[src/rtl/max_pkg.sv]
// Shared types for the frame extreme-value search block.
// Holds the FSM encoding and the ceil-log2 helper.
package max_pkg;

  typedef enum logic [1:0] {
    IDLE = 2'd0,
    ACC  = 2'd1,
    HOLD = 2'd2
  } state_t;

  function automatic int clog2(input int n);
    int r;
    r = 0;
    for (int i = 0; i < 32; i++)
      if ((1 << r) < n) r++;
    return r;
  endfunction

endpackage

[src/rtl/max_cmp.sv]
// Replacement decision: SEL_A is set when A is strictly
// better than B (greater for MODE=0, smaller for MODE=1).
module max_cmp #(
  parameter int WIDTH  = 12,
  parameter int SIGNED = 0
) (
  input  logic [WIDTH-1:0] A,
  input  logic [WIDTH-1:0] B,
  input  logic             MODE,
  output logic             SEL_A
);

  logic gt;
  logic lt;

  generate
    if (SIGNED != 0) begin : g_s
      assign gt = $signed(A) > $signed(B);
      assign lt = $signed(A) < $signed(B);
    end else begin : g_u
      assign gt = A > B;
      assign lt = A < B;
    end
  endgenerate

  assign SEL_A = MODE ? lt : gt;

endmodule

[src/rtl/max_frame_search.sv]
// Streams samples of a frame and reports the extreme value,
// its first position and the frame length.
module max_frame_search
  import max_pkg::*;
#(
  parameter int WIDTH     = 12,
  parameter int FRAME_LEN = 64,
  parameter int SIGNED    = 0,
  localparam int IDX_W    = clog2(FRAME_LEN)
) (
  input  logic             CLK,
  input  logic             RST,
  input  logic             MODE,
  input  logic             IN_VALID,
  output logic             IN_READY,
  input  logic [WIDTH-1:0] IN_DATA,
  input  logic             IN_LAST,
  output logic             OUT_VALID,
  input  logic             OUT_READY,
  output logic [WIDTH-1:0] OUT_DATA,
  output logic [IDX_W-1:0] OUT_INDEX,
  output logic [IDX_W:0]   OUT_COUNT
);

  localparam logic [IDX_W:0] FULL = (IDX_W+1)'(FRAME_LEN);
  localparam logic [IDX_W:0] ONE  = (IDX_W+1)'(1);

  state_t           state;
  state_t           state_n;
  logic [WIDTH-1:0] best_q;
  logic [WIDTH-1:0] best_n;
  logic [IDX_W-1:0] idx_q;
  logic [IDX_W-1:0] idx_n;
  logic [IDX_W:0]   cnt_q;
  logic [IDX_W:0]   cnt_n;
  logic             mode_q;
  logic             mode_n;
  logic             rdy_q;
  logic             take;
  logic             close;
  logic             sel;

  assign take     = IN_VALID & rdy_q;
  assign IN_READY = rdy_q;

  max_cmp #(
    .WIDTH (WIDTH),
    .SIGNED(SIGNED)
  ) u_cmp (
    .A    (IN_DATA),
    .B    (best_q),
    .MODE (mode_q),
    .SEL_A(sel)
  );

  always_comb begin
    state_n = state;
    best_n  = best_q;
    idx_n   = idx_q;
    cnt_n   = cnt_q;
    mode_n  = mode_q;
    close   = 1'b0;
    unique case (state)
      IDLE: begin
        if (take) begin
          best_n  = IN_DATA;
          idx_n   = '0;
          cnt_n   = ONE;
          mode_n  = MODE;
          state_n = ACC;
          close   = IN_LAST;
        end
      end
      ACC: begin
        if (take) begin
          cnt_n = cnt_q + ONE;
          if (sel) begin
            best_n = IN_DATA;
            idx_n  = cnt_q[IDX_W-1:0];
          end
          close = IN_LAST | (cnt_n == FULL);
        end
      end
      HOLD: begin
        if (OUT_READY) state_n = IDLE;
      end
      default: state_n = IDLE;
    endcase
    if (close) state_n = HOLD;
  end

  always_ff @(posedge CLK or posedge RST) begin
    if (RST) begin
      state     <= IDLE;
      best_q    <= '0;
      idx_q     <= '0;
      cnt_q     <= '0;
      mode_q    <= 1'b0;
      rdy_q     <= 1'b0;
      OUT_VALID <= 1'b0;
      OUT_DATA  <= '0;
      OUT_INDEX <= '0;
      OUT_COUNT <= '0;
    end else begin
      state  <= state_n;
      best_q <= best_n;
      idx_q  <= idx_n;
      cnt_q  <= cnt_n;
      mode_q <= mode_n;
      // Ready is registered so it drops in the same cycle HOLD begins
      rdy_q  <= (state_n != HOLD);
      if (close) begin
        OUT_VALID <= 1'b1;
        OUT_DATA  <= best_n;
        OUT_INDEX <= idx_n;
        OUT_COUNT <= cnt_n;
      end else if (state == HOLD && OUT_READY) begin
        OUT_VALID <= 1'b0;
      end
    end
  end

endmodule

[config.mk]
export PLATFORM = ihp-sg13g2
export DESIGN_NAME = max_frame_search
export DESIGN_NICKNAME = d
export VERILOG_FILES = /design/src/rtl/max_pkg.sv /design/src/rtl/max_cmp.sv /design/src/rtl/max_frame_search.sv
export SDC_FILE = /design/constraint.sdc
export NUM_CORES = 1
export LEC_CHECK = 0
export BUFFER_PORTS_ARGS = -buffer_cell sg13g2_buf_2
export CAP_MARGIN = 0
export CORE_MARGIN = 25
export CORE_UTILIZATION = 35
export CTS_CLUSTER_DIAMETER = 100
export DETAILED_ROUTE_END_ITERATION = 12
export SLEW_MARGIN = 0
export SYNTH_ARGS = -nofsm -noshare
export SYNTH_HDL_FRONTEND = slang
export SYNTH_SLANG_ARGS = --single-unit
[constraint.sdc]
create_clock -name CLK -period 1.6 [get_ports CLK]
set_input_delay 0.32 -clock CLK [delete_from_list [all_inputs] [get_ports CLK]]
set_output_delay 0.32 -clock CLK [all_outputs]
set_load 0.05 [all_outputs]
* Yosys cells after proc, flatten, opt, wreduce, memory -nomap -nowiden
Index checks and enable logic that the tools add are counted.
Storage, ports and cells: flip-flop bits (word level) 55, input port bits 18, output and inout bits 27, logic and storage cells 44
Operators by class: add/sub/neg operators 1, magnitude comparators 2, eq/ne operators 4, muxes and demuxes 21, bitwise operators 2, reductions and logical operators 4
Operators by type and width (count):
- 12-bit two-way mux | 3
- 12-bit one-hot mux with 2 select lines | 1
- 6-bit two-way mux | 3
- 7-bit two-way mux | 2
- 7-bit one-hot mux with 2 select lines | 1
- 12-bit > comparator | 1
- 12-bit less-than comparator | 1
- 6-bit one-hot mux with 2 select lines | 1
- 7-bit by 1-bit adder with 7-bit output (second input constant) | 1
- 7-bit equality test (second input constant) | 1
- 2-bit two-way mux | 3
- 2-bit one-hot mux with 3 select lines | 1
- 1-bit two-way mux | 5
- 2-bit by 1-bit equality test with 1-bit output (second input constant) | 1
- 2-bit equality test (second input constant) | 1
- 2-bit logical NOT | 1
- 2-bit != test (second input constant) | 1
- 1-bit one-hot mux with 2 select lines | 1
- 2-bit AND reduction | 1
- 2-bit nonzero test | 1
- 1-bit bitwise AND | 1
- 1-bit logical AND | 1
- 1-bit OR | 1

* Longest topological paths before layout
Gate-level depths: netlist of run 1.
depth in word-level cells 7, gate-level depth with buffers 10

* By module
Synthesis of run 1 repeated with hierarchy kept, for this count alone.
Unflattened totals: cell total of the unflattened synthesis 221, area total of the unflattened synthesis 4733.7 um^2
By module, submodules not included:
- max_frame_search | times used 1, cells an instance 169, area an instance 4182.1 um^2, seq. area each 2694.4 um^2
- max_cmp | times used 1, cells an instance 52, area an instance 551.6 um^2, seq. area each 0.0 um^2

* Worst setup path before layout of run 1
OpenSTA, ideal clock, no wires.
path type input to register, from input port IN_DATA[0], to register best_q[7], setup time 122 ps, arrival time 1533 ps, setup slack -55 ps, stages 9, path buffers 1, path through nand2b_2 > o21ai_1 > a21oi_1 > nand2b_1 > a221oi_1 > mux2_2 > a21oi_1 > buf_8 > mux2_1
Between the ends: longest elaborated chain between the ends 5, elaborated cells between the ends (all ways) 6
Ends and longest elaborated chain:
- start, declared | line max_frame_search.sv:16 | input logic [WIDTH-1:0] IN_DATA,
- 12-bit > comparator or 12-bit less-than comparator (tied branches) | line max_cmp.sv:21, max_cmp.sv:22
- 1-bit two-way mux * | line max_cmp.sv:26 | assign SEL_A = MODE ? lt : gt;
- 12-bit two-way mux * | line max_frame_search.sv:77 | if (sel) begin
- 12-bit two-way mux * | line max_frame_search.sv:75 | if (take) begin
- 12-bit one-hot mux with 2 select lines * | line max_frame_search.sv:63 | unique case (state)
- via best_n[7] | line max_frame_search.sv:31 | logic [WIDTH-1:0] best_n;
- end signal, assigned | line max_frame_search.sv:106 | best_q <= best_n;
- end, declared | line max_frame_search.sv:30 | logic [WIDTH-1:0] best_q;
Mark *: on every way through the listed nets, which the timed path passes. The rest lies on a longest branch. A chain may end at the register's enable or synchronous reset.

* Worst setup path in the final report of run 1
from register best_q[6], to register best_q[0]
Between the ends: longest elaborated chain between the ends 5, elaborated cells between the ends (all ways) 6
Ends and longest elaborated chain (line):
- 12-bit > comparator or 12-bit less-than comparator (tied branches) | max_cmp.sv:21, max_cmp.sv:22
- 1-bit two-way mux * | max_cmp.sv:26
- 12-bit two-way mux * | max_frame_search.sv:77
- 12-bit two-way mux * | max_frame_search.sv:75
- 12-bit one-hot mux with 2 select lines * | max_frame_search.sv:63
- via best_n[0] | max_frame_search.sv:31
Marked as above.

==> impl_metrics.py, run 1 <==
metrics = {
    "finish": {
        "diodes": 0,
        "multi_input_area_um2": 1990,
        "fin_util_pct": 44.04,
        "regArea_um2": 2702,
        "fillerInstances": 778,
        "nNetsFinal": 341,
        "drive_above_1_share_pct": 26.83,
        "area_delta_synth_final_pct": 20.16,
    },
    "floorplanning": {
        "core_area_um2": 13280,
        "fp.dieArea_um2": 28200,
        "die_x_um": 167.9,
        "initial_core_util_pct": 36.65,
        "die_h_um": 167.9,
        "tap_cells": 0,
        "num_rows": 30,
        "num_io_pins": 45,
    },
    "sta": {
        "worst_pin_slew_ps": 245.3,
        "slew_violations": 0,
        "setup_viol_count_final": 0,
        "slew_headroom_pct": 90.22,
        "finalClockSkew_ps": 6.087,
        "drv_fanout": 0,
        "period_share_pct": 97.14,
        "clock.fmax_mhz": 643.4,
        "fin_crit_ps": 1554,
        "hold_viol_final": 0,
        "rsz0062_at_grt": "yes",
    },
    "logic_synthesis": {
        "syn_inst": 225,
        "synth_warnings": 1,
        "ys_seq_area_share_pct": 55.35,
        "syn_nets": 243,
        "syn_area_um2": 4868,
        "synth.avg_cell_area_um2": 21.64,
        "synth-seq-cells": 55,
        "ys_types": 28,
        "ys.flop_type": "dfrbpq_1",
    },
    "global_routing": {
        "grt_max_degree": 9,
        "grt_pass1_wl_um": 13980,
        "track_usage_pct": 4.475,
        "antenna_found_initial": 0,
        "grt-ovfl-total": 0,
        "grt_pass1_vias": 2028,
    },
    "clocking": {
        "cts_buffers": 9,
        "htree_levels": 3,
        "clock_path_buffers": 2,
        "root_buffer": "buf_4",
        "clock_latency_ps": 240,
        "cts_sinks": 55,
        "clk_pin_slew_ps": 50,
        "cts_tree": "built",
    },
    "detailed_routing": {
        "drt-total-wl_um": 8881,
        "routed-via-count": 1851,
        "first_pass_iters": 3,
        "first_iter_violations": 146,
        "drtAntennaViolNets": 0,
        "viasPerCell": 5.643,
        "post_drt_wl_per_cell_um": 27.08,
        "drc": 0,
    },
    "placed_design": {
        "hpwl_um": 6914,
        "port_buffers": 44,
        "gp_congestion": 0.4966,
    },
    "run_status": {
        "status": "finished, final reports clean",
    },
    "critical_path": {
        "critPathKind": "reg -> reg",
        "worst-path-max-fanout": 4,
        "regToRegEndpoint": "best_q[0]",
        "reg2reg_depth": 9,
        "r2r_slack_ps": 50,
        "critPathCaptureType": "flip-flop",
        "crit_start": "best_q[6]",
        "r2r_start": "best_q[6]",
        "endpoint": "best_q[0]",
        "start_kind": "flip-flop",
        "crit_arrival_ps": 1680,
        "required_ps": 1720,
    },
    "min_path": {
        "min-delay-start": "MODE",
        "hold_class": "in -> reg",
    },
    "power": {
        "fin_total_pwr_w": 0.004798,
        "p_leak_nw": 502.0,
        "power.density_nw_per_um2": 820.2,
        "ir_drop_mv": 5.749,
    },
    "job": {
        "drv_cap": 0,
    },
}
[repair_timing]
item | CTS | global route
resized for setup | 0 | 9
setup buffers | 0 | 2
hold buffers | 0 | 0
endpoints found under the setup margin | 0 | 32
[cells by family (layout without fill, tap and decap cells)]
kind of cell	after synthesis	in the layout	synth area share, %
AOI/OAI and AO/OA	21	21	4.582
xor gates and xnor gates	6	6	1.789
buffers and inverters	18	121	3.876
DFF	55	55	55.35
muxes	58	58	22.07
and+or+nand+nor	67	67	12.34
[worst min-delay path by stage]
stage	cells after the start	to
2_1_floorplan	1	cnt_q[5]
3_3_place_gp	1	OUT_VALID
3_5_place_dp	1	OUT_VALID
4_1_cts	3	mode_q
5_1_grt	3	mode_q
6_report	3	mode_q
[report_power, final]
part	switching [W]	internal, W	total [W]
Combinational	0.000797	0.000764	0.00156
Clock	0.000296	0.000251	0.000548
Sequential	0.000206	0.00248	0.00269
[worst max-delay path, stage by stage (launching register included)]
cell,delay [ps]
dfrbpq_2,210
xor2_1,120
nor3_2,50
a22oi_1,110
a221oi_1,110
a221oi_1,170
mux2_2,230
a21oi_2,140
buf_8,120
mux2_2,170
[state kept, by name (all words and copies together), names as in the netlist]
signal and cells:
OUT_DATA 12, best_q 12, OUT_COUNT 7, cnt_q 7, OUT_INDEX 6, idx_q 6, state 2, IN_READY 1
OUT_VALID 1, mode_q 1
[layer usage]
layer	global-route usage (%)	wire, um	up-vias
Metal1	-	-	1029
Metal2	10.94	4712	818
Metal3	7.346	4136	4
Metal4	0	33	0
Metal5	0	0	-
[through the flow]
stage / cells / setup TNS [ps] / hold slack [ps] / cell area, um^2 / worst slack (ps)
after floorplan: 225 / -108.1 / 296.8 / 4875 / -10.93
after global placement: 310 / -3488 / 301.0 / 5608 / -150.5
after detailed placement: 310 / -3552 / 301.3 / 5608 / -155.6
after CTS: 326 / 0 / 235.5 / 5788 / 38.21
after global routing: 328 / -739.6 / 222.1 / 5850 / -51.68
final: 328 / 0 / 245.7 / 5850 / 45.69
[cell usage after synthesis (all sizes together), types with 2 or more instances]
| cell type | count | area (um^2) |
|---|---|---|
| inv | 12 | 65.32 |
| nor3 | 2 | 25.40 |
| nor2b | 6 | 54.43 |
| nand3 | 3 | 27.22 |
| and2 | 11 | 99.79 |
| xor2 | 5 | 72.58 |
| mux2 | 58 | 1074 |
| a21o | 3 | 38.10 |
| dfrbpq | 55 | 2694 |
| a21oi | 4 | 36.29 |
| nand2 | 15 | 112.5 |
| nand2b | 13 | 123.4 |
| nand4 | 4 | 43.55 |
| a221oi | 3 | 43.55 |
| o21ai | 8 | 72.58 |
| nor2 | 9 | 65.32 |
| buf | 6 | 123.4 |
| a22oi | 3 | 32.55 |
[cell usage in the layout (no fill, tap or decap), drive strengths merged, types with 2 or more instances in the layout]
cell type and n:
nor3 2, inv 13, nor2b 6, and2 11
nand2 15, dfrbpq 55, nand2b 13, buf 108
a22oi 3, mux2 58, nand4 4, a221oi 3
nand3 3, nor2 9, a21oi 4, xor2 5
o21ai 8, a21o 3
[area by class of cell]
class                           count  area share [%]
Clock buffer                       15           2.978
Sequential cell                    55           46.18
Inverter                           12           1.117
Multi-Input combinational cell    152           34.03
Timing Repair Buffer               93           15.60
Clock inverter                      1         0.09305
Note: power is estimated with default switching activity, not from simulation.
==> run 2, diff against run 1 <==
Settings changed: CORE_UTILIZATION 35 to 34, PLACE_DENSITY set to 0.59.
==> run 2 against run 1 <==
Total power is 0.35% lower. Clock skew is 2.9 ps higher. Global-route usage is 0.16 points lower. Sequential power hardly changed. Maximum frequency is 1.6% higher. Register-to-register slack better by 20 ps. Critical endpoint is now best_q[9]. Setup slack better by 25 ps. Cell count is 2.1% higher. Sequential share of layout area is 0.055 points higher. Via count is 1.3% higher. Count of clock-buffer cells in the layout stayed put.
==> impl_metrics.py, run 2 (synthesized netlist as in run 1, its figures left out) <==
metrics = {
    "run_status": {
        "status": "finished, final reports clean",
    },
    "sta": {
        "period_share_pct": 95.59,
        "rsz0062_at_grt": "yes",
        "finalClockSkew_ps": 8.989,
        "fin_crit_ps": 1529,
        "setup_viol_count_final": 0,
        "slew_violations": 0,
        "drv_fanout": 0,
        "clock.fmax_mhz": 653.8,
        "hold_viol_final": 0,
        "slew_headroom_pct": 90.43,
        "worst_pin_slew_ps": 240.0,
    },
    "power": {
        "switchingPower_w": 0.001289,
        "p_int_w": 0.003491,
        "p_leak_nw": 534.7,
        "swShare_pct": 26.97,
        "p_comb_share_pct": 32.9,
        "ir_drop_mv": 11.07,
        "power_frac_clock_pct": 11.4,
        "power.density_nw_per_um2": 818.9,
        "p_seq_share_pct": 55.7,
    },
    "detailed_routing": {
        "post_drt_wl_per_cell_um": 26.24,
        "viasPerCell": 5.597,
        "wl_metal3_um": 4089,
        "routed-via-count": 1875,
        "metal2Wirelength_um": 4682,
        "drc": 0,
        "drt-total-wl_um": 8791,
        "first_iter_violations": 84,
        "drtAntennaViolNets": 0,
        "first_pass_iters": 4,
        "wl_metal4_um": 18,
    },
    "finish": {
        "multi_input_area_um2": 2001,
        "layout_common_cells": "dfrbpq_1 (52), buf_1 (52), buf_2 (48)",
        "area_delta_synth_final_pct": 19.94,
        "fin_util_pct": 41.86,
        "regArea_um2": 2700,
        "diodes": 0,
        "largestRegisters": "OUT_DATA: 12 flops, best_q: 12 flops",
        "nNetsFinal": 348,
        "fillerInstances": 873,
        "drive_above_1_share_pct": 25.37,
        "instances_no_fill": 335,
    },
    "critical_path": {
        "start_kind": "primary input",
        "critPathKind": "in -> reg",
        "reg2reg_depth": 9,
        "required_ps": 1720,
        "critPathCaptureType": "flip-flop",
        "worst-path-max-fanout": 8,
        "crit_arrival_ps": 1650,
    },
    "global_routing": {
        "grt_pass1_wl_um": 13710,
        "grtUsagemetal2_pct": 10.29,
        "grt_use_metal3_pct": 7.294,
        "busiest_layer": "Metal2",
        "grt_max_degree": 9,
        "grt_use_metal4_pct": 0,
        "grt-ovfl-total": 0,
        "grt_pass1_vias": 2107,
        "antenna_found_initial": 0,
        "track_usage_pct": 4.319,
    },
    "clocking": {
        "cts_buffers": 9,
        "htree_levels": 3,
        "clock_path_buffers": 2,
        "root_buffer": "buf_4",
        "clock_latency_ps": 240,
        "clk_pin_slew_ps": 60,
        "cts_tree": "built",
        "cts_sinks": 55,
    },
    "min_path": {
        "hold_class": "in -> reg",
        "whs_path_depth": 3,
    },
    "floorplanning": {
        "num_rows": 31,
        "fp.dieArea_um2": 28780,
        "core_area_um2": 13950,
        "die_h_um": 169.7,
        "die_x_um": 169.7,
        "initial_core_util_pct": 34.90,
        "tap_cells": 0,
        "num_io_pins": 45,
    },
    "placed_design": {
        "hpwl_um": 6869,
        "gp_congestion": 0.4865,
        "placed_cells": 314,
        "port_buffers": 44,
    },
    "job": {
        "drv_cap": 0,
    },
}
==> run 2: changes by cell type in the layout (fill, tap and decap cells not counted), sizes merged <==
cell,previous run,this run
buf,108,115
==> run 2: stage by stage <==
step | total power, W | TNS [ps] | instance area, um^2 | worst slack (ps) | hold slack (ps)
after floorplan | 0.003810 | -108.1 | 4875 | -10.93 | 296.8
after global placement | 0.004239 | -3763 | 5596 | -136.5 | 300.6
after detailed placement | 0.004258 | -4644 | 5596 | -176.6 | 304.8
after CTS | 0.004813 | 0 | 5775 | 24.17 | 226.9
after global routing | 0.005024 | -141.1 | 5839 | -18.70 | 213.1
final | 0.004781 | 0 | 5839 | 70.54 | 243.3
==> run 2: cell type report <==
cell class,instances,share of cell area (%)
flip-flops and latches,55,46.24
multi-input cells,152,34.28
repair buffers,100,15.29
clock buffers,15,2.983
clock inverters,1,0.09323
inverters,12,1.119
==> run 2: what timing repair did <==
item | in CTS | in global routing
endpoints found under the setup margin | 0 | 34
hold buffers | 0 | 0
gates resized for setup | 0 | 7
setup buffers | 0 | 5
==> run 2: power groups by stage <==
| stage | sequential, W | clock (W) | combinational (W) |
|---|---|---|---|
| CTS | 0.00267 | 0.000572 | 0.00157 |
| global placement | 0.00269 | 0 | 0.00155 |
| finish | 0.00266 | 0.000546 | 0.00157 |
| global route | 0.00271 | 0.000613 | 0.00170 |
| detailed placement | 0.00270 | 0 | 0.00156 |
| floorplan | 0.00302 | 0 | 0.000787 |
==> run 2: final timing paths <==
path | start | end | slack [ps]
min reg2reg | OUT_VALID | OUT_VALID | 320
max reg2reg | best_q[0] | best_q[9] | 70
max in group asynchronous | RST | OUT_COUNT[2] | 740
min | MODE | mode_q | 240
min in group asynchronous | RST | cnt_q[0] | 460
max | IN_DATA[0] | best_q[9] | 70
==> run 2: critical path, cell delays in order <==
cell,delay (ps)
buf_2,60
nand2b_2,110
o21ai_1,90
a21oi_1,70
nand2b_1,110
a221oi_1,230
mux2_2,230
a21oi_2,130
buf_8,130
mux2_1,160
==> run 2: metal layers <==
metal	part of all wire (%)	vias up
Metal2	53	824
Metal3	47	4
Metal1	-	1047
Metal5	0	-
Metal4	0.20	0
==> run 3, diff against run 2 <==
Settings changed: CORE_ASPECT_RATIO set to 1.25, SLEW_MARGIN 0 to 20.
==> run 3 against run 2 <==
Worst hold slack better by 16 ps. Die area grew 0.26%. Sequential share of layout area fell by 0.072 points. Sequential power about the same. Maximum frequency is 3.4% lower. Clock power is 3% higher. Non-clock buffer count down 2. Flip-flop and latch count is the same. Critical path type is now reg -> reg. Critical endpoint is now best_q[0]. Largest cell class unchanged. Highest routed layer unchanged.
==> impl_metrics.py, run 3 (synthesized netlist as in run 1, its figures left out) <==
metrics = {
    "detailed_routing": {
        "post_drt_wl_per_cell_um": 27.08,
        "first_pass_iters": 5,
        "metal2Wirelength_um": 4919,
        "drt-total-wl_um": 9019,
        "wl_metal4_um": 257,
        "drc": 0,
        "routed-via-count": 1924,
        "viasPerCell": 5.778,
        "drtAntennaViolNets": 0,
        "wl_metal3_um": 3841,
        "first_iter_violations": 106,
    },
    "critical_path": {
        "worst-path-max-fanout": 8,
        "required_ps": 1720,
        "critical-path-slowest-cell": "a221oi_1",
        "crit_buf_inv": 1,
        "critPathMaxStageDelay_ps": 250,
        "critPathCaptureType": "flip-flop",
        "cp_common_cell": "mux2_2",
        "crit_chain": "nand2b_2 > o21ai_1 > a21oi_1 > nand2b_1 > a221oi_1 > mux2_2 > a21oi_2 > buf_8 > mux2_2",
        "crit_family": "compound AO/OA/AOI/OAI gates",
        "critPathKind": "reg -> reg",
        "start_kind": "flip-flop",
        "crit_arrival_ps": 1710,
    },
    "sta": {
        "finalClockSkew_ps": 9.417,
        "rsz0062_at_grt": "yes",
        "clock.fmax_mhz": 631.5,
        "setup_viol_count_final": 0,
        "fin_crit_ps": 1584,
        "period_share_pct": 98.97,
        "slew_violations": 0,
        "setup_tns_ps": 0,
        "drv_fanout": 0,
        "fin_ws_ps": 16.49,
        "worst_pin_slew_ps": 232.4,
        "slew_headroom_pct": 90.73,
        "hold_viol_final": 0,
    },
    "power": {
        "p_seq_share_pct": 55.3,
        "p_comb_share_pct": 33.0,
        "swShare_pct": 27.54,
        "ir_drop_mv": 4.499,
        "p_leak_nw": 542.2,
        "switchingPower_w": 0.001327,
        "p_int_w": 0.003492,
        "power.density_nw_per_um2": 824.3,
        "power_frac_clock_pct": 11.6,
    },
    "global_routing": {
        "busiest_layer": "Metal2",
        "antenna_found_initial": 0,
        "grt_use_metal4_pct": 0.07906,
        "grtUsagemetal2_pct": 11.21,
        "grt_pass1_wl_um": 13910,
        "grt_use_metal3_pct": 6.897,
        "grt_max_degree": 9,
        "grt_pass1_vias": 2092,
        "grt-ovfl-total": 0,
        "track_usage_pct": 4.435,
    },
    "finish": {
        "diodes": 0,
        "multi_input_area_um2": 1999,
        "final_common_cell": "dfrbpq_1",
        "fin_util_pct": 41.48,
        "largestRegisters": "OUT_DATA: 12 flops, best_q: 12 flops",
        "fillerInstances": 892,
        "area_delta_synth_final_pct": 20.13,
        "regArea_um2": 2700,
        "drive_above_1_share_pct": 25.83,
        "layout_common_cells": "dfrbpq_1 (52), buf_1 (49), buf_2 (48)",
        "nNetsFinal": 346,
    },
    "clocking": {
        "cts_sinks": 55,
        "htree_levels": 3,
        "clock_path_buffers": 2,
        "root_buffer": "buf_4",
        "cts_tree": "built",
        "clk_pin_slew_ps": 60,
        "cts_buffers": 9,
        "clock_latency_ps": 240,
        "hold_buffers": 0,
    },
    "placed_design": {
        "hpwl_um": 6935,
        "port_buffers": 44,
        "gp_congestion": 0.5179,
        "place_ws_ps": -192.7,
    },
    "floorplanning": {
        "initial_core_util_pct": 34.53,
        "die_h_um": 183.8,
        "fp.dieArea_um2": 28860,
        "die_x_um": 157.0,
        "num_io_pins": 45,
        "num_rows": 35,
        "tap_cells": 0,
        "core_area_um2": 14100,
    },
    "min_path": {
        "hold_class": "in -> reg",
    },
    "job": {
        "drv_cap": 0,
    },
    "run_status": {
        "status": "finished, final reports clean",
    },
}
run 3: stage by stage:
step           instances  hold WS, ps  total power [W]  cell area [um^2]
5_1_grt              333        233.3         0.005063              5848
3_5_place_dp         313        308.5         0.004268              5597
6_report             333        259.5         0.004820              5848
4_1_cts              329        252.7         0.004836              5777
2_1_floorplan        225        296.8         0.003810              4875
3_3_place_gp         313        304.0         0.004239              5597
run 3: cell type report:
type,count,area share [%]
sequential,55,46.17
timing repair buffer,98,15.45
clock buffer,15,2.979
inverter,12,1.117
multi-input combinational,152,34.19
clock inverter,1,0.09308
run 3: power by group through the flow:
stage	registers [W]	clock network (W)	logic, W
CTS	0.00268	0.000583	0.00158
detailed placement	0.00270	0	0.00156
floorplan	0.00302	0	0.000787
finish	0.00267	0.000560	0.00159
global placement	0.00270	0	0.00154
global route	0.00272	0.000631	0.00171
run 3: final timing paths:
path | start | depth (start not counted) | endpoint | slack [ps]
setup reg to reg | best_q[0] | 9 | best_q[0] | 20
setup / recovery | best_q[0] | 9 | best_q[0] | 20
max in group asynchronous | RST | 4 | idx_q[5] | 790
hold / removal | MODE | 3 | mode_q | 260
hold reg to reg | OUT_VALID | 1 | OUT_VALID | 320
min in group asynchronous | RST | 2 | best_q[6] | 480
run 3: repair_timing:
| item | in CTS | in global routing |
|---|---|---|
| setup buffers | 0 | 4 |
| endpoints found under the setup margin | 0 | 36 |
| gates resized for setup | 0 | 8 |
run 3: per-layer routing:
metal | part of all wire [%] | vias up
Metal1 | - | 1044
Metal4 | 2.8 | 0
Metal3 | 43 | 31
Metal5 | 0 | -
Metal2 | 55 | 849
run 3: worst register-to-register path, stage by stage (launching register included):
cell,delay [ps]
dfrbpq_2,200
nand2b_2,60
o21ai_1,110
a21oi_1,80
nand2b_1,110
a221oi_1,250
mux2_2,240
a21oi_2,120
buf_8,130
mux2_2,180
